## src/rtl/sram_port_arbiter_pkg.sv

```systemverilog
// sram_port_arbiter_pkg: shared types and widths for the SRAM port arbiter
package sram_port_arbiter_pkg;
  typedef enum logic [1:0] {ARB_IDLE, ARB_BUSY, ARB_RESP} arb_state_t;
  typedef enum logic {MEM_RD, MEM_WR} mem_op_t;
  localparam int SRAM_ADDR_W = 14;
endpackage

```

## src/rtl/sram_port_arbiter_rr_pick.sv

```systemverilog
// sram_rr_pick: combinational two-way round-robin pick, ptr breaks ties
module sram_rr_pick (
  input  logic [1:0] req,
  input  logic       ptr,
  output logic       gnt_valid,
  output logic       gnt_id
);
  assign gnt_valid = |req;
  assign gnt_id    = &req ? ptr : req[1];
endmodule

```

## src/rtl/sram_port_arbiter.sv

```systemverilog
// sram_port_arbiter: round-robin sharing of one SRAM port between two requesters, one transaction at a time
module sram_port_arbiter
  import sram_port_arbiter_pkg::*;
#(
  parameter int ADDR_W      = SRAM_ADDR_W,
  parameter int WDATA_W     = 16,
  parameter int RDATA_W     = 8,
  parameter int TIMEOUT_CYC = 64
) (
  input  logic                   clk,
  input  logic                   reset_n,
  input  logic [1:0]             rd_req,
  input  logic [1:0]             wr_req,
  input  logic [1:0][ADDR_W-1:0] addr_in,
  input  logic [1:0][WDATA_W-1:0] wdata_in,
  output logic [1:0]             done,
  output logic [1:0]             err,
  output logic [RDATA_W-1:0]     rdata_out,
  output logic                   grant_id,
  output logic                   busy,
  output logic                   sram_re,
  output logic                   sram_we,
  output logic [ADDR_W-1:0]      sram_addr,
  output logic [WDATA_W-1:0]     sram_wdata,
  input  logic [RDATA_W-1:0]     sram_rdata,
  input  logic                   mem_resp
);
  localparam int CNT_W = $clog2(TIMEOUT_CYC);
  arb_state_t          state_q, state_d;
  mem_op_t             op_q, op_d;
  logic                ptr_q, ptr_d, gid_q, gid_d;
  logic                re_q, re_d, we_q, we_d, busy_q, busy_d;
  logic [1:0]          done_q, done_d, err_q, err_d;
  logic [CNT_W-1:0]    cnt_q, cnt_d;
  logic [ADDR_W-1:0]   addr_q, addr_d;
  logic [WDATA_W-1:0]  wdata_q, wdata_d;
  logic [RDATA_W-1:0]  rdata_q, rdata_d;
  logic [1:0]          req;
  logic                pick_valid, pick_id;
  assign req = rd_req | wr_req;
  sram_rr_pick u_pick (
    .req       (req),
    .ptr       (ptr_q),
    .gnt_valid (pick_valid),
    .gnt_id    (pick_id)
  );
  always_comb begin
    state_d = state_q;
    op_d    = op_q;
    ptr_d   = ptr_q;
    gid_d   = gid_q;
    addr_d  = addr_q;
    wdata_d = wdata_q;
    cnt_d   = cnt_q;
    done_d  = '0;
    err_d   = '0;
    rdata_d = '0;
    re_d    = 1'b0;
    we_d    = 1'b0;
    case (state_q)
      ARB_IDLE: if (pick_valid) begin
        state_d = ARB_BUSY;
        gid_d   = pick_id;
        op_d    = wr_req[pick_id] ? MEM_WR : MEM_RD;
        addr_d  = addr_in[pick_id];
        wdata_d = wdata_in[pick_id];
        cnt_d   = '0;
        re_d    = op_d == MEM_RD;
        we_d    = op_d == MEM_WR;
      end
      ARB_BUSY: if (mem_resp || cnt_q == CNT_W'(TIMEOUT_CYC - 1)) begin
        state_d = ARB_RESP;
        done_d  = gid_q ? 2'b10 : 2'b01;
        err_d   = mem_resp ? 2'b00 : done_d;
        rdata_d = (mem_resp && op_q == MEM_RD) ? sram_rdata : '0;
      end else begin
        cnt_d = cnt_q + 1'b1;
        re_d  = op_q == MEM_RD;
        we_d  = op_q == MEM_WR;
      end
      ARB_RESP: begin
        state_d = ARB_IDLE;
        ptr_d   = ~gid_q;
      end
      default: state_d = ARB_IDLE;
    endcase
    busy_d = state_d != ARB_IDLE;
  end
  always_ff @(posedge clk or negedge reset_n) begin
    if (!reset_n) begin
      state_q <= ARB_IDLE;
      op_q    <= MEM_RD;
      ptr_q   <= 1'b0;
      gid_q   <= 1'b0;
      addr_q  <= '0;
      wdata_q <= '0;
      cnt_q   <= '0;
      done_q  <= '0;
      err_q   <= '0;
      rdata_q <= '0;
      re_q    <= 1'b0;
      we_q    <= 1'b0;
      busy_q  <= 1'b0;
    end else begin
      state_q <= state_d;
      op_q    <= op_d;
      ptr_q   <= ptr_d;
      gid_q   <= gid_d;
      addr_q  <= addr_d;
      wdata_q <= wdata_d;
      cnt_q   <= cnt_d;
      done_q  <= done_d;
      err_q   <= err_d;
      rdata_q <= rdata_d;
      re_q    <= re_d;
      we_q    <= we_d;
      busy_q  <= busy_d;
    end
  end
  assign done       = done_q;
  assign err        = err_q;
  assign rdata_out  = rdata_q;
  assign grant_id   = gid_q;
  assign busy       = busy_q;
  assign sram_re    = re_q;
  assign sram_we    = we_q;
  assign sram_addr  = addr_q;
  assign sram_wdata = wdata_q;
endmodule

```

## config.mk

```make
export PLATFORM = ihp-sg13g2
export DESIGN_NAME = sram_port_arbiter
export DESIGN_NICKNAME = d
export VERILOG_FILES = /design/src/rtl/sram_port_arbiter_pkg.sv /design/src/rtl/sram_port_arbiter_rr_pick.sv /design/src/rtl/sram_port_arbiter.sv
export SDC_FILE = /design/constraint.sdc
export NUM_CORES = 1
export LEC_CHECK = 0
export BUFFER_PORTS_ARGS = -buffer_cell sg13g2_buf_4
export CAP_MARGIN = 0
export CORE_MARGIN = 20
export CORE_UTILIZATION = 38
export CTS_BUF_LIST = sg13g2_buf_4 sg13g2_buf_8
export DETAILED_ROUTE_END_ITERATION = 7
export PLACE_DENSITY = 0.73
export SKIP_LAST_GASP = 1
export SYNTH_ARGS = -nofsm -noshare
export SYNTH_HDL_FRONTEND = slang
export SYNTH_SLANG_ARGS = --single-unit
```

## constraint.sdc

```tcl
create_clock -name clk -period 1.3 [get_ports clk]
set_clock_uncertainty 0.05 [all_clocks]
set_input_delay 0.065 -clock clk [delete_from_list [all_inputs] [get_ports clk]]
set_output_delay 0.065 -clock clk [all_outputs]
set_load 0.01 [all_outputs]
```

## ihp-sg13g2_excerpts/config.mk

```make
# From ihp-sg13g2/config.mk (excerpt)
# The design's config.mk overrides what is set with ?=.
export DONT_USE_CELLS += \
sg13g2_lgcp_1 \
sg13g2_sighold \
sg13g2_slgcp_1 \
sg13g2_dfrbp_2
export MIN_ROUTING_LAYER    ?= Metal2
export MAX_ROUTING_LAYER    ?= Metal5
```

## ihp-sg13g2_excerpts/tech.lef

```lef
# From ihp-sg13g2/lef/sg13g2_tech.lef (excerpt)
LAYER Metal2
  TYPE ROUTING ;
  DIRECTION VERTICAL ;
  PITCH 0.48 ;
  WIDTH 0.20 ;
END Metal2
LAYER Metal3
  TYPE ROUTING ;
  DIRECTION HORIZONTAL ;
  PITCH 0.42 ;
  WIDTH 0.20 ;
END Metal3
LAYER Metal4
  TYPE ROUTING ;
  DIRECTION VERTICAL ;
  PITCH 0.48 ;
  WIDTH 0.20 ;
END Metal4
LAYER Metal5
  TYPE ROUTING ;
  DIRECTION HORIZONTAL ;
  PITCH 0.42 ;
  WIDTH 0.20 ;
END Metal5
# From ihp-sg13g2/lef/sg13g2_stdcell.lef (excerpt)
SITE CoreSite
  CLASS CORE ;
  SIZE 0.48 BY 3.78 ;
END CoreSite
```

## ihp-sg13g2_excerpts/setRC.tcl

```tcl
# From ihp-sg13g2/setRC.tcl (excerpt)
# kohm/um and pF/um, for estimates until the routed wires are extracted.
set_layer_rc -layer Metal2 -resistance 2.53519E-03 -capacitance 1.69121E-04
set_layer_rc -layer Metal3 -resistance 1.54329E-03 -capacitance 1.82832E-04
set_layer_rc -layer Metal4 -resistance 6.31424E-04 -capacitance 1.66454E-04
set_layer_rc -layer Metal5 -resistance 6.84051E-04 -capacitance 8.57431E-05
set_wire_rc -signal -resistance 2.07259E-03 -capacitance 1.73072E-04
set_wire_rc -clock -resistance 2.48603E-03 -capacitance 1.44812E-04
```

## ihp-sg13g2_excerpts/cells.lib

```liberty
/* Excerpt of the cell library that the flow read, with its values unchanged. It holds, for a
   selection of cell families, the type with the most instances after synthesis (run 1). It also
   covers part of the worst setup path after layout (run 1). Delay tables are given for some arcs of
   that path, cut to the rows and columns near its slews and loads. Where several tables fit an
   arc's edges, the slowest sets its delay; tables that set no delay on this path are left out.
   Further tables are examples, with their first few index points only. Everything else is left out.
   */
/* ihp-sg13g2/lib/sg13g2_stdcell_typ_1p20V_25C.lib */
library (sg13g2_stdcell_typ_1p20V_25C) {
  delay_model : table_lookup;
  capacitive_load_unit (1,pf);
  leakage_power_unit : "1pW";
  time_unit : "1ns";
  voltage_unit : "1V";
  input_threshold_pct_fall : 50;
  input_threshold_pct_rise : 50;
  nom_temperature : 25;
  nom_voltage : 1.2;
  output_threshold_pct_fall : 50;
  output_threshold_pct_rise : 50;
  slew_lower_threshold_pct_fall : 20;
  slew_lower_threshold_pct_rise : 20;
  slew_upper_threshold_pct_fall : 80;
  slew_upper_threshold_pct_rise : 80;
  operating_conditions (sg13g2_stdcell_typ_1p20V_25C) {
    process : 1;
    temperature : 25;
    voltage : 1.2;
  }
  lu_table_template (TIMING_DELAY_7x7ds1) {
    variable_1 : input_net_transition;
    variable_2 : total_output_net_capacitance;
  }
  power_lut_template (passive_POWER_7x1ds1) {
    variable_1 : input_transition_time;
  }
  cell (sg13g2_a21o_1) {
    area : 12.7008;
    pin (X) {
      direction : "output";
      function : "((A1*A2)+B1)";
      max_capacitance : 0.3;
      timing () {
        related_pin : "A2";
        timing_sense : positive_unate;
        timing_type : combinational;
        when : "!B1";
        cell_rise (TIMING_DELAY_7x7ds1) {
          index_1 ("0.0186, 0.0966");
          index_2 ("0.001, 0.0234, 0.039");
          values ( \
            "0.0846909, 0.155278, 0.199183", \
            "0.117911, 0.188922, 0.232824" \
          );
        }
      }
    }
    pin (A1) {
      direction : "input";
      capacitance : 0.00271758;
    }
    pin (A2) {
      direction : "input";
      capacitance : 0.00280734;
    }
    pin (B1) {
      direction : "input";
      capacitance : 0.00263163;
    }
  }
  cell (sg13g2_and2_1) {
    area : 9.072;
    cell_leakage_power : 137.61;
    pin (X) {
      direction : "output";
      function : "(A*B)";
      max_capacitance : 0.3;
      timing () {
        related_pin : "B";
        timing_sense : positive_unate;
        timing_type : combinational;
        cell_rise (TIMING_DELAY_7x7ds1) {
          index_1 ("0.174, 0.3294");
          index_2 ("0.001, 0.0234");
          values ( \
            "0.12286, 0.19369", \
            "0.153264, 0.226618" \
          );
        }
      }
    }
    pin (A) {
      direction : "input";
      capacitance : 0.00254256;
    }
    pin (B) {
      direction : "input";
      capacitance : 0.00253612;
    }
  }
  cell (sg13g2_buf_1) {
    area : 7.2576;
    pin (X) {
      direction : "output";
      function : "A";
      max_capacitance : 0.3;
      timing () {
        related_pin : "A";
        timing_sense : positive_unate;
        timing_type : combinational;
        cell_fall (TIMING_DELAY_7x7ds1) {
          index_1 ("0.0186, 0.0966, 0.174");
          index_2 ("0.001, 0.0234, 0.039");
          values ( \
            "0.0526983, 0.107891, 0.142774", \
            "0.0854813, 0.142136, 0.177085", \
            "0.105421, 0.163464, 0.198522" \
          );
        }
      }
    }
    pin (A) {
      direction : "input";
      capacitance : 0.00226339;
    }
  }
  cell (sg13g2_dfrbpq_1) {
    area : 48.9888;
    cell_leakage_power : 510.516;
    pin (Q) {
      direction : "output";
      function : "IQ";
      max_capacitance : 0.3;
      timing () {
        related_pin : "CLK";
        timing_sense : non_unate;
        timing_type : rising_edge;
        cell_fall (TIMING_DELAY_7x7ds1) {
          index_1 ("0.0186, 0.0966, 0.174");
          index_2 ("0.001, 0.0234, 0.039");
          values ( \
            "0.154285, 0.209118, 0.243731", \
            "0.191894, 0.246853, 0.281603", \
            "0.217177, 0.272107, 0.306819" \
          );
        }
      }
    }
    pin (CLK) {
      direction : "input";
      capacitance : 0.00276968;
      internal_power () {
        rise_power (passive_POWER_7x1ds1) {
          index_1 ("0.0186, 0.0966");
          values ( \
            "0.0110468, 0.0106605" \
          );
        }
      }
    }
    pin (D) {
      direction : "input";
      capacitance : 0.00141962;
    }
    pin (RESET_B) {
      direction : "input";
      capacitance : 0.00508666;
    }
    ff (IQ,IQN) {
      clear : "RESET_B'";
      clocked_on : "CLK";
      next_state : "D";
    }
  }
  cell (sg13g2_mux2_1) {
    area : 18.144;
    cell_leakage_power : 246.339;
    pin (X) {
      direction : "output";
      function : "(!S*A0)+(S*A1)";
      max_capacitance : 0.3;
    }
    pin (A0) {
      direction : "input";
      capacitance : 0.00278055;
    }
    pin (A1) {
      direction : "input";
      capacitance : 0.00288461;
    }
    pin (S) {
      direction : "input";
      capacitance : 0.00505031;
    }
  }
  cell (sg13g2_nand2b_2) {
    area : 14.5152;
    pin (Y) {
      direction : "output";
      function : "!(!A_N*B)";
      max_capacitance : 0.6;
      timing () {
        related_pin : "A_N";
        timing_sense : positive_unate;
        timing_type : combinational;
        cell_fall (TIMING_DELAY_7x7ds1) {
          index_1 ("0.0186, 0.0966");
          index_2 ("0.001, 0.0468");
          values ( \
            "0.0842136, 0.188233", \
            "0.122387, 0.226631" \
          );
        }
      }
    }
    pin (A_N) {
      direction : "input";
      capacitance : 0.00219968;
    }
    pin (B) {
      direction : "input";
      capacitance : 0.00561566;
    }
  }
  cell (sg13g2_nor2_1) {
    area : 7.2576;
    pin (Y) {
      direction : "output";
      function : "!(A+B)";
      max_capacitance : 0.3;
      timing () {
        related_pin : "B";
        timing_sense : negative_unate;
        timing_type : combinational;
        cell_rise (TIMING_DELAY_7x7ds1) {
          index_1 ("0.0966, 0.174, 0.3294");
          index_2 ("0.0234, 0.039");
          values ( \
            "0.203188, 0.293381", \
            "0.236449, 0.327929", \
            "0.294866, 0.395804" \
          );
        }
      }
    }
    pin (A) {
      direction : "input";
      capacitance : 0.00304068;
    }
    pin (B) {
      direction : "input";
      capacitance : 0.00291906;
    }
  }
}
```

Use of the excerpt's cells after synthesis (run 1)
{"cell": "mux2_1", "n": 61, "area_um2": 1106.8}
{"cell": "dfrbpq_1", "n": 56, "area_um2": 2743.4}
{"cell": "and2_1", "n": 14, "area_um2": 127.0}
{"cell": "a21o_1", "n": 3, "area_um2": 38.1}
{"cell": "nor2_1", "n": 3, "area_um2": 21.8}
{"cell": "nand2b_2", "n": 1, "area_um2": 14.5}
{"cell": "buf_1", "n": 1, "area_um2": 7.3}
{"cell": "types not in the excerpt (18)", "n": 54, "area_um2": 524.3}
{"cell": "total", "n": 193, "area_um2": 4583.1}

Worst setup path after layout (run 1), arc by arc
With extracted wires. A load is pins plus wire; the timer also models wire resistance, so a delay can differ from the table's value at that load.
{"block": "layout_launch", "path_kind": "reg-to-reg", "launch_clock_arrival_ns": 0.2233}
{"cell": "dfrbpq_1", "pins": "CLK -> Q", "edge_in_out": "rise -> fall", "input_wire_delay_ns": 0.0000, "input_slew_ns": 0.0454, "output_load_pF": 0.0071, "arc_delay_ns": 0.1821}
{"cell": "buf_1", "pins": "A -> X", "edge_in_out": "fall -> fall", "input_wire_delay_ns": 0.0000, "input_slew_ns": 0.0308, "output_load_pF": 0.0178, "arc_delay_ns": 0.0994}
{"cell": "nand2b_2", "pins": "A_N -> Y", "edge_in_out": "fall -> fall", "input_wire_delay_ns": 0.0001, "input_slew_ns": 0.0633, "output_load_pF": 0.0273, "arc_delay_ns": 0.1657}
{"cell": "nor2_1", "pins": "B -> Y", "edge_in_out": "fall -> rise", "input_wire_delay_ns": 0.0002, "input_slew_ns": 0.1011, "output_load_pF": 0.0287, "arc_delay_ns": 0.2358}
{"cell": "and2_1", "pins": "B -> X", "edge_in_out": "rise -> rise", "input_wire_delay_ns": 0.0002, "input_slew_ns": 0.2486, "output_load_pF": 0.0161, "arc_delay_ns": 0.1860}
{"cell": "a21o_1", "pins": "A2 -> X", "edge_in_out": "rise -> rise", "input_wire_delay_ns": 0.0001, "input_slew_ns": 0.0790, "output_load_pF": 0.0032, "arc_delay_ns": 0.1175}
{"block": "layout_capture", "t_arrival_ns": 1.2103, "required_ns": 1.3602, "path_slack_ns": 0.1500}

==> results of run 1 <==
layout make-up:
type / instances / area share (%)
multi-input combinational: 123 / 25.3
inverter: 5 / 0.402
sequential: 56 / 40.5
timing repair buffer: 154 / 31.9
clock buffer: 9 / 1.93
layer usage:
| layer | share of wire [%] | track usage (%) |
|---|---|---|
| Metal5 | 0 | 0 |
| Metal4 | 0.37 | 0 |
| Metal3 | 50 | 10.6 |
| Metal2 | 50 | 14.2 |
cell families after synthesis:
logic type,Yosys count,synth area share [%]
compound gates,20,4.47
buf+inv,14,2.81
flops,56,59.9
mux,61,24.1
simple gates,42,8.71
power by group:
group | internal, mW | switching [mW] | total, mW
sequential | 3.23 | 0.234 | 3.47
clock | 0.255 | 0.328 | 0.583
combinational | 1.50 | 0.815 | 2.32
total | 4.99 | 1.38 | 6.37
worst min-delay path: stages:
cell    delay, ps
buf_4          60
mux2_1         80
mux2_1         80
state kept, by name, summed over array words and instances, names as in the netlist:
| name | flops |
|---|---|
| sram_re | 1 |
| sram_wdata | 16 |
| done | 2 |
| sram_we | 1 |
| grant_id | 1 |
| sram_addr | 14 |
| ptr_q | 1 |
| cnt_q | 6 |
| busy | 1 |
| op_q | 1 |
| err | 2 |
| rdata_out | 8 |
| state_q | 2 |
synth_stat cells, types with 2 or more instances:
master | number | share of area (%)
inv_1 | 5 | 0.59
and4_1 | 2 | 0.63
a21o_1 | 3 | 0.83
nor2b_1 | 3 | 0.59
buf_4 | 4 | 1.3
o21ai_1 | 9 | 1.8
and2_1 | 14 | 2.8
buf_2 | 4 | 0.79
a21oi_1 | 5 | 0.99
nor2_1 | 3 | 0.48
nand3_1 | 2 | 0.40
nor4_1 | 4 | 0.95
mux2_1 | 61 | 24
nand2b_1 | 2 | 0.40
dfrbpq_1 | 56 | 60
nor3_1 | 2 | 0.40
nand2_1 | 6 | 0.95
per-stage QoR:
step	util, %	instances	cell area (um2)	worst slack [ps]	power [mW]
floorplan	-	193	4580	304	4.67
global placement	55.9	328	6480	170	5.82
detailed placement	55.9	328	6480	145	5.85
CTS	58.5	347	6770	147	6.45
global route	58.5	347	6770	75.9	6.68
finish	58.5	347	6770	150	6.37
final timing paths:
kind	from	to	slack, ps	cells after the start
max	state_q[1]	sram_we	150	5
min	wdata_in[1]	sram_wdata[1]	80	3
max reg2reg	state_q[1]	sram_we	150	5
min reg2reg	cnt_q[3]	cnt_q[3]	250	1
max in group asynchronous	reset_n	rdata_out[6]	410	4
min in group asynchronous	reset_n	cnt_q[3]	360	2
==> flow_summary_export.csv, run 1 <==
group,metric,value,unit
floorplanning,start_util,39.6,%
setup_path,crit_path_top_delay_cell,"nor2_1",
synthesis,syn_area_per_cell,23.7,um2
grt,first_global_vias,2165,
drt,drtIter0Drc,56,
drt,dr.pass1.iters,4,
synthesis,syn_nets,268,
setup_path,worstSetupPathType,"register to register",
setup_path,worst_ep_arrival_time,1210,ps
cells_and_area,layout_commonest_cell,"buf_4",
flow_run,maxCapViolCount,0,
drt,drt-total-wl,9760,um
cts,root_buffer,"buf_4",
grt,grt_pass1_wl,14900,um
cts,htree_num_levels,3,
setup_path,worstPathMaxFanout,7,
timing,finalHoldViolCount,0,
drt,ant_nets,0,
synthesis,ys_seq_elements,56,
floorplanning,coreArea,11600,um2
cells_and_area,n_fill_cell,572,
cts,cts_sinks,56,
drt,viasPerCell,5.31,
synthesis,synth_ff_type,"dfrbpq_1",
synthesis,ys_seq_area_share,59.9,%
pwr,peakVddDrop,6.04,mV
cells_and_area,seq_area,2740,um2
synthesis,synth_area,4580,um2
cells_and_area,syn_to_final_growth,47.7,%
timing,drv_slew,0,
grt,grt_overflow_total,0,
cells_and_area,nNetsFinal,424,
synthesis,synth_warnings,1,
drt,dr_wl_metal3,4840,um
floorplanning,dieArea,22400,um2
cells_and_area,multi_input_area,1710,um2
pwr,p_per_area,940,nW/um2
setup_path,path_cells,"buf_1 > nand2b_2 > nor2_1 > and2_1 > a21o_1",
drt,wl_metal4,36,um
floorplanning,fp-row-count,28,
grt,antenna_found_initial,0,
cells_and_area,drive_gt1_share,41.2,%
setup_path,crit_path_start_kind,"register",
pwr,power.leakage,365,nW
setup_path,max_stage_delay,240,ps
min_path,hold_class,"input pin to register",
cells_and_area,final_cell_mix,"132 x buf_4, 61 x mux2_1, 56 x dfrbpq_1, 14 x and2_1, 13 x buf_1",
floorplanning,die_y,150,um
placed_design,port_buffers,120,
setup_path,end_kind,"register",
placed_design,hpwl,8130,um
timing,slew-limit-headroom,88.0,%
cts,cts_buffers,9,
timing,fin_crit_sh,88.5,%
cts,cts_tree,"done",
cts,postCtsHoldBufs,10,
timing,layout_min_cycle_time,1150,ps
floorplanning,io_pins,121,
drt,wl_metal2,4870,um
timing,drv_fanout,0,
cells_and_area,diodes,0,
floorplanning,nWellTaps,0,
placed_design,gp_congestion,0.564,
setup_path,worst-path-buf-inv,1,
cts,clk_pin_slew_worst_paths,50,ps
cts,post-cts-setup-buffer-count,0,
drt,drc,0,
grt,track_usage,6.11,%
synthesis,postSynthCellCount,193,
cts,cts_resized,0,
floorplanning,die_w,150,um
cts,cts.path.max_buffers,2,
timing,rsz0062_at_grt,"false",
timing,setup_violations,0,
drt,wire_per_inst,28.1,um
drt,via_count,1842,
grt,grt_max_degree,9,
timing,worst_pin_slew,302,ps
status,status,"complete, no violations",
synthesis,yosysUniqueCellTypes,25,
timing,finalSetupTns,0,ps
setup_path,worstPathRequired,1360,ps
timing,fmax,0.870,GHz
cts,clock_latency,230,ps
setup_path,crit_family,"simple AND/OR/NAND/NOR gates",
timing,whs,75.3,ps
Power figures use the tool's default switching activity.
==> run 2: changes to the inputs <==
GPL_TIMING_DRIVEN = 0   (was not set)
==> run 2 against run 1 <==
  * Wire length is 4.0% higher
  * First-iteration DRC count decreased by 11%
  * Hold slack about the same
  * Critical endpoint is now sram_wdata[12]
  * Largest cell class unchanged
  * Highest routed layer unchanged
==> flow_summary_export.csv, run 2 (same netlist as run 1, synthesis figures left out) <==
group,metric,value,unit
timing,fin_crit_sh,94.5,%
timing,setup_violations,0,
cts,post-cts-setup-buffer-count,0,
floorplanning,io_pins,121,
cts,clock_latency,230,ps
drt,viasPerCell,5.38,
cells_and_area,drive_gt1_share,42.2,%
drt,ant_nets,0,
min_path,hold_class,"input pin to register",
cts,root_buffer,"buf_4",
cts,cts_buffers,9,
setup_path,path_cells,"nor3_1 > buf_4 > buf_2 > buf_4 > buf_4 > mux2_1",
drt,drt-total-wl,10200,um
cells_and_area,nNetsFinal,425,
setup_path,r2r_start,"state_q[1]",
placed_design,hpwl,8440,um
setup_path,r2r_cells,6,
floorplanning,die_w,150,um
placed_design,gp_congestion,0.566,
grt,grt_overflow_total,0,
setup_path,worstSetupPathType,"register to register",
pwr,power,6.39,mW
cells_and_area,layout_commonest_cell,"buf_4",
status,status,"complete, no violations",
timing,layout_min_cycle_time,1230,ps
pwr,power.leakage,366,nW
cells_and_area,syn_to_final_growth,47.4,%
min_path,min_to,"sram_wdata[9]",
placed_design,port_buffers,120,
cts,cts.path.max_buffers,2,
drt,drc,0,
timing,drv_fanout,0,
cells_and_area,fin_area,6760,um2
grt,first_global_vias,2121,
setup_path,ff2ff_setup_slack,70,ps
cells_and_area,final_cell_mix,"136 x buf_4, 61 x mux2_1, 55 x dfrbpq_1, 14 x and2_1, 12 x buf_1",
flow_run,maxCapViolCount,0,
setup_path,max_stage_delay,220,ps
timing,worst_pin_slew,312,ps
grt,grt_pass1_wl,15000,um
grt,antenna_found_initial,0,
min_path,holdCritStartpoint,"wdata_in[9]",
pwr,peakVddDrop,8.19,mV
setup_path,end_kind,"register",
placed_design,post-place-ws,-159,ps
timing,fmax,0.814,GHz
cts,htree_num_levels,3,
drt,via_count,1873,
cells_and_area,largest_reg_flops,16,
timing,slew-limit-headroom,87.6,%
floorplanning,fp-row-count,28,
setup_path,crit_path_top_delay_cell,"dfrbpq_1",
drt,dr.pass1.iters,4,
floorplanning,nWellTaps,0,
setup_path,crit_path_start_kind,"register",
timing,fin_ws,71.5,ps
cells_and_area,finalNonFillerCells,348,
setup_path,worstPathRequired,1360,ps
setup_path,worst_ep_arrival_time,1290,ps
cts,cts_tree,"done",
grt,use_metal4,0,%
grt,grt.busiest_layer,"Metal2",
floorplanning,dieArea,22400,um2
cts,cts_sinks,56,
setup_path,worstPathMaxFanout,8,
floorplanning,start_util,39.6,%
setup_path,worst_r2r_endpoint,"sram_wdata[12]",
timing,drv_slew,0,
grt,metal3_usage,10.8,%
timing,finalSetupTns,0,ps
floorplanning,coreArea,11600,um2
cells_and_area,diodes,0,
cts,clk_pin_slew_worst_paths,50,ps
placed_design,dp.cells,330,
timing,rsz0062_at_grt,"false",
floorplanning,die_y,150,um
placed_design,dpl_cell_area,6450,um2
grt,metal2_usage,14.4,%
drt,drtIter0Drc,50,
pwr,p_per_area,946,nW/um2
grt,grt_max_degree,9,
min_path,whs_path_depth,3,
timing,finalHoldViolCount,0,
cells_and_area,n_fill_cell,568,
grt,track_usage,6.21,%
drt,wire_per_inst,29.2,um
setup_path,critPathMostFrequentCell,"buf_4",
[run 2: cell types whose count changed in the layout (fill, tap and decap cells not counted)]
cell / delta
buf_1: -1
buf_4: +4
buf_2: +2
dfrbpq_2: +1
dfrbpq_1: -1
dlygate4sd3_1: -1
buf_8: -3
[run 2: how the worst max path moves through the flow]
stage	startpoint	endpoint	slack (ps)	depth (start not counted)
floorplan	cnt_q[0]	cnt_q[0]	300	4
finish	state_q[1]	sram_wdata[12]	70	6
global placement	cnt_q[0]	sram_we	170	4
detailed placement	state_q[0]	sram_wdata[8]	-160	6
global route	ptr_q	sram_addr[7]	9	6
CTS	state_q[0]	sram_addr[0]	10	6
[run 2: critical path, delay by kind of cell, from the launching register on]
family                 cells  cell delay [ps]
AND/OR/NAND/NOR            1              140
buffers and inverters      4              540
multiplexers               1              170
flip-flops                 1              220
[run 2: report_power, final]
part / internal, mW / total, mW / switching, mW
sequential: 3.24 / 3.49 / 0.249
clock: 0.256 / 0.595 / 0.340
combinational: 1.49 / 2.31 / 0.817
[run 2: through the flow]
| stage | util, % | hold slack (ps) |
|---|---|---|
| after floorplan | - | 75.7 |
| after global placement | 54.6 | 165 |
| after detailed placement | 55.7 | 166 |
| after CTS | 58.2 | 64.1 |
| after global routing | 58.3 | 56.0 |
| final | 58.3 | 75.6 |
[run 2: layout make-up]
type,instances,area [um2],share of cell area (%)
clock buffers,9,131,1.93
plain buffers,9,102,1.50
repair buffers,146,2040,30.2
multi-input cells,123,1710,25.3
flip-flops and latches,56,2750,40.6
inverters,5,27.2,0.403
[run 2: what timing repair did]
| item | CTS | global route |
|---|---|---|
| hold endpoints to repair | 10 | 0 |
| hold buffers | 9 | 0 |
| endpoints found under the setup margin | 24 | 25 |
| resized for setup | 5 | 5 |
[run 2: layer usage]
| metal | wire length [um] | vias up |
|---|---|---|
| Metal4 | 34 | 0 |
| Metal5 | 0 | - |
| Metal1 | - | 1037 |
| Metal2 | 5090 | 825 |
| Metal3 | 5020 | 11 |
==> run 3: changes to the inputs <==
GPL_ROUTABILITY_DRIVEN = 0   (was not set)
SYNTH_HIERARCHICAL = 1   (was not set)
==> run 3 against run 2 <==
  * Final area grew 7.7%
  * Die area grew 2.8%
  * Clock power grew 2%
  * Register-to-register slack gained 30 ps
  * Synthesized cell count grew 36%
  * Final cell count grew 27%
  * Non-clock buffer count grew 30
  * Power grew 1.8%
  * Critical path depth grew 2
  * Via count grew 30%
==> flow_summary_export.csv, run 3 <==
group,metric,value,unit
floorplanning,die_y,152,um
drt,drtIter0Drc,110,
setup_path,r2r_start,"state_q[1]",
cells_and_area,largest_reg_flops,16,
setup_path,worst-path-buf-inv,4,
min_path,hold_class,"input pin to register",
setup_path,worst_r2r_endpoint,"sram_wdata[7]",
grt,first_global_vias,2605,
status,status,"complete, no violations",
synthesis,yosysTopAreaCell,"dfrbpq_1",
setup_path,worstPathMaxFanout,8,
pwr,p_int,4.79,mW
floorplanning,dieArea,23100,um2
cts,cts_tree,"done",
cells_and_area,syn_to_final_growth,52.8,%
synthesis,ys_seq_elements,56,
pwr,peakVddDrop,8.74,mV
pwr,p_per_area,894,nW/um2
min_path,min_to,"sram_wdata[8]",
pwr,power,6.50,mW
floorplanning,start_util,40.4,%
drt,wl_metal2,6960,um
placed_design,dpl_cell_area,6660,um2
cts,post-cts-setup-buffer-count,0,
grt,grt_pass1_wl,18700,um
timing,drv_slew,0,
flow_run,maxCapViolCount,0,
grt,track_usage,7.33,%
setup_path,ff2ff_setup_slack,100,ps
floorplanning,io_pins,121,
cts,cts_buffers,9,
pwr,power.leakage,349,nW
timing,finalHoldViolCount,0,
drt,wire_per_inst,28.2,um
synthesis,synth_area,4760,um2
floorplanning,fp-row-count,28,
timing,layout_min_cycle_time,1200,ps
setup_path,worst_ep_arrival_time,1250,ps
pwr,netSwitchingFraction,26.3,%
synthesis,ys_seq_area_share,57.6,%
synthesis,synth_commonest_cells,"61 x a21oi_1, 56 x dfrbpq_1, 34 x nor2_1",
drt,wl_metal4,344,um
grt,grt_max_degree,9,
floorplanning,die_w,152,um
drt,dr_wl_metal3,5130,um
cells_and_area,diodes,0,
cells_and_area,drive_gt1_share,37.0,%
drt,via_count,2430,
cells_and_area,final_util,61.7,%
pwr,power.switching,1.71,mW
drt,top_layer,"Metal5",
synthesis,synth_area_leaders,"dfrbpq_1 58%, a21oi_1 12%, nor2b_1 5.9%",
timing,drv_fanout,0,
drt,ant_nets,0,
cells_and_area,nNetsFinal,518,
setup_path,worstPathRequired,1350,ps
timing,rsz0062_at_grt,"false",
setup_path,crit_path_start_kind,"register",
synthesis,yosysMostFrequentCell,"a21oi_1",
timing,fmax,0.832,GHz
synthesis,syn_area_per_cell,18.2,um2
drt,dr.pass1.iters,4,
grt,grt_overflow_total,0,
timing,worst_pin_slew,270,ps
timing,setup_violations,0,
floorplanning,coreArea,11800,um2
cts,clk_pin_slew_worst_paths,50,ps
setup_path,r2r_cells,8,
drt,drc,0,
cts,cts_sinks,56,
pwr,combPwrFrac,37.4,%
floorplanning,nWellTaps,0,
timing,slew-limit-headroom,89.2,%
synthesis,synth_top_area_share,57.6,%
drt,drt-total-wl,12500,um
setup_path,critPathMostFrequentCell,"buf_8",
setup_path,end_kind,"register",
drt,viasPerCell,5.51,
setup_path,max_stage_delay,210,ps
setup_path,crit_family,"buffers and inverters",
timing,finalSetupTns,0,ps
cells_and_area,final_cell_mix,"131 x buf_4, 61 x a21oi_1, 55 x dfrbpq_1, 34 x nor2_1, 31 x nor2b_1",
synthesis,yosysUniqueCellTypes,25,
placed_design,port_buffers,120,
setup_path,worstSetupPathType,"register to register",
setup_path,startpoint,"state_q[1]",
synthesis,syn_nets,337,
pwr,clkPwrFrac,9.3,%
placed_design,hpwl,9930,um
setup_path,crit_path_top_delay_cell,"dfrbpq_2",
synthesis,postSynthCellCount,262,
cells_and_area,fin_area,7270,um2
cells_and_area,layout_commonest_cell,"buf_4",
cts,root_buffer,"buf_4",
synthesis,synth_warnings,4,
synthesis,synth_ff_type,"dfrbpq_1",
cts,cts.path.max_buffers,2,
grt,antenna_found_initial,0,
min_path,whs_path_depth,3,
pwr,seqPwrFrac,53.2,%
timing,fin_crit_sh,92.4,%
setup_path,path_cells,"nand2b_2 > nor2_2 > buf_8 > buf_4 > buf_8 > buf_2 > nor2_1 > a21oi_1",
cts,htree_num_levels,3,
cts,clock_latency,230,ps
min_path,holdCritStartpoint,"wdata_in[24]",
==> run 3: cell types whose count changed after synthesis, moves of 4 or more <==
| cell | change |
|---|---|
| nor2b_1 | +28 |
| nand3_1 | +4 |
| buf_8 | +7 |
| o21ai_1 | -8 |
| or2_1 | +4 |
| mux2_1 | -56 |
| a21oi_2 | +6 |
| nor2_1 | +31 |
| a21oi_1 | +56 |
==> run 3: metrics by stage <==
stage | instances | hold WS, ps | setup WS [ps]
after CTS | 436 | 0.0536 | 0.607
after detailed placement | 404 | 165 | -272
after global placement | 382 | 165 | 194
after global routing | 441 | 0.460 | 3.46
final | 441 | 10.2 | 98.5
after floorplan | 262 | 75.7 | 408
==> run 3: cell families after synthesis <==
kind of cell / after synthesis / share of synthesized area, %
and+or+nand+nor: 109 / 20.1
AOI/OAI and AO/OA: 72 / 14.8
DFF: 56 / 57.6
buffers and inverters: 20 / 5.60
muxes: 5 / 1.91
==> run 3: worst min-delay path, stage by stage <==
cell and delay, ps:
buf_4 60, a21oi_1 70, a21oi_1 60
==> run 3: cell type report <==
| cell class | count | area (um2) |
|---|---|---|
| repair buffers | 170 | 2380 |
| multi-input cells | 186 | 1750 |
| flip-flops and latches | 56 | 2750 |
| inverters | 5 | 27.2 |
| clock buffers | 9 | 131 |
| fillers | 594 | 4510 |
| plain buffers | 15 | 240 |
==> run 3: power by group through the flow <==
stage / Combinational, mW / Sequential (mW) / Clock [mW]
3_3_place_gp: 2.25 / 3.47 / 0
3_5_place_dp: 2.40 / 3.48 / 0
4_1_cts: 2.46 / 3.46 / 0.635
6_report: 2.43 / 3.46 / 0.606
2_1_floorplan: 1.07 / 3.54 / 0
5_1_grt: 2.68 / 3.50 / 0.686
==> run 3: worst max-delay path by stage <==
| stage | depth (start not counted) | slack [ps] | to |
|---|---|---|---|
| finish | 8 | 100 | sram_wdata[7] |
| CTS | 8 | 0.6 | grant_id |
| global route | 8 | 3 | sram_addr[4] |
| global placement | 8 | 190 | sram_addr[0] |
| floorplan | 6 | 410 | sram_addr[0] |
| detailed placement | 11 | -270 | sram_addr[4] |
==> run 3: repair_timing <==
| item | in CTS | in global routing |
|---|---|---|
| setup endpoints to repair | 30 | 28 |
| hold buffers | 23 | 5 |
| hold endpoints to repair | 24 | 5 |
| pin swaps | 0 | 1 |
| resized for setup | 5 | 5 |
==> run 3: metal layers <==
layer | vias to the layer above | GRT usage [%]
Metal5 | - | 0
Metal4 | 2 | 0.295
Metal3 | 47 | 10.9
Metal2 | 1100 | 19.1
Metal1 | 1281 | -
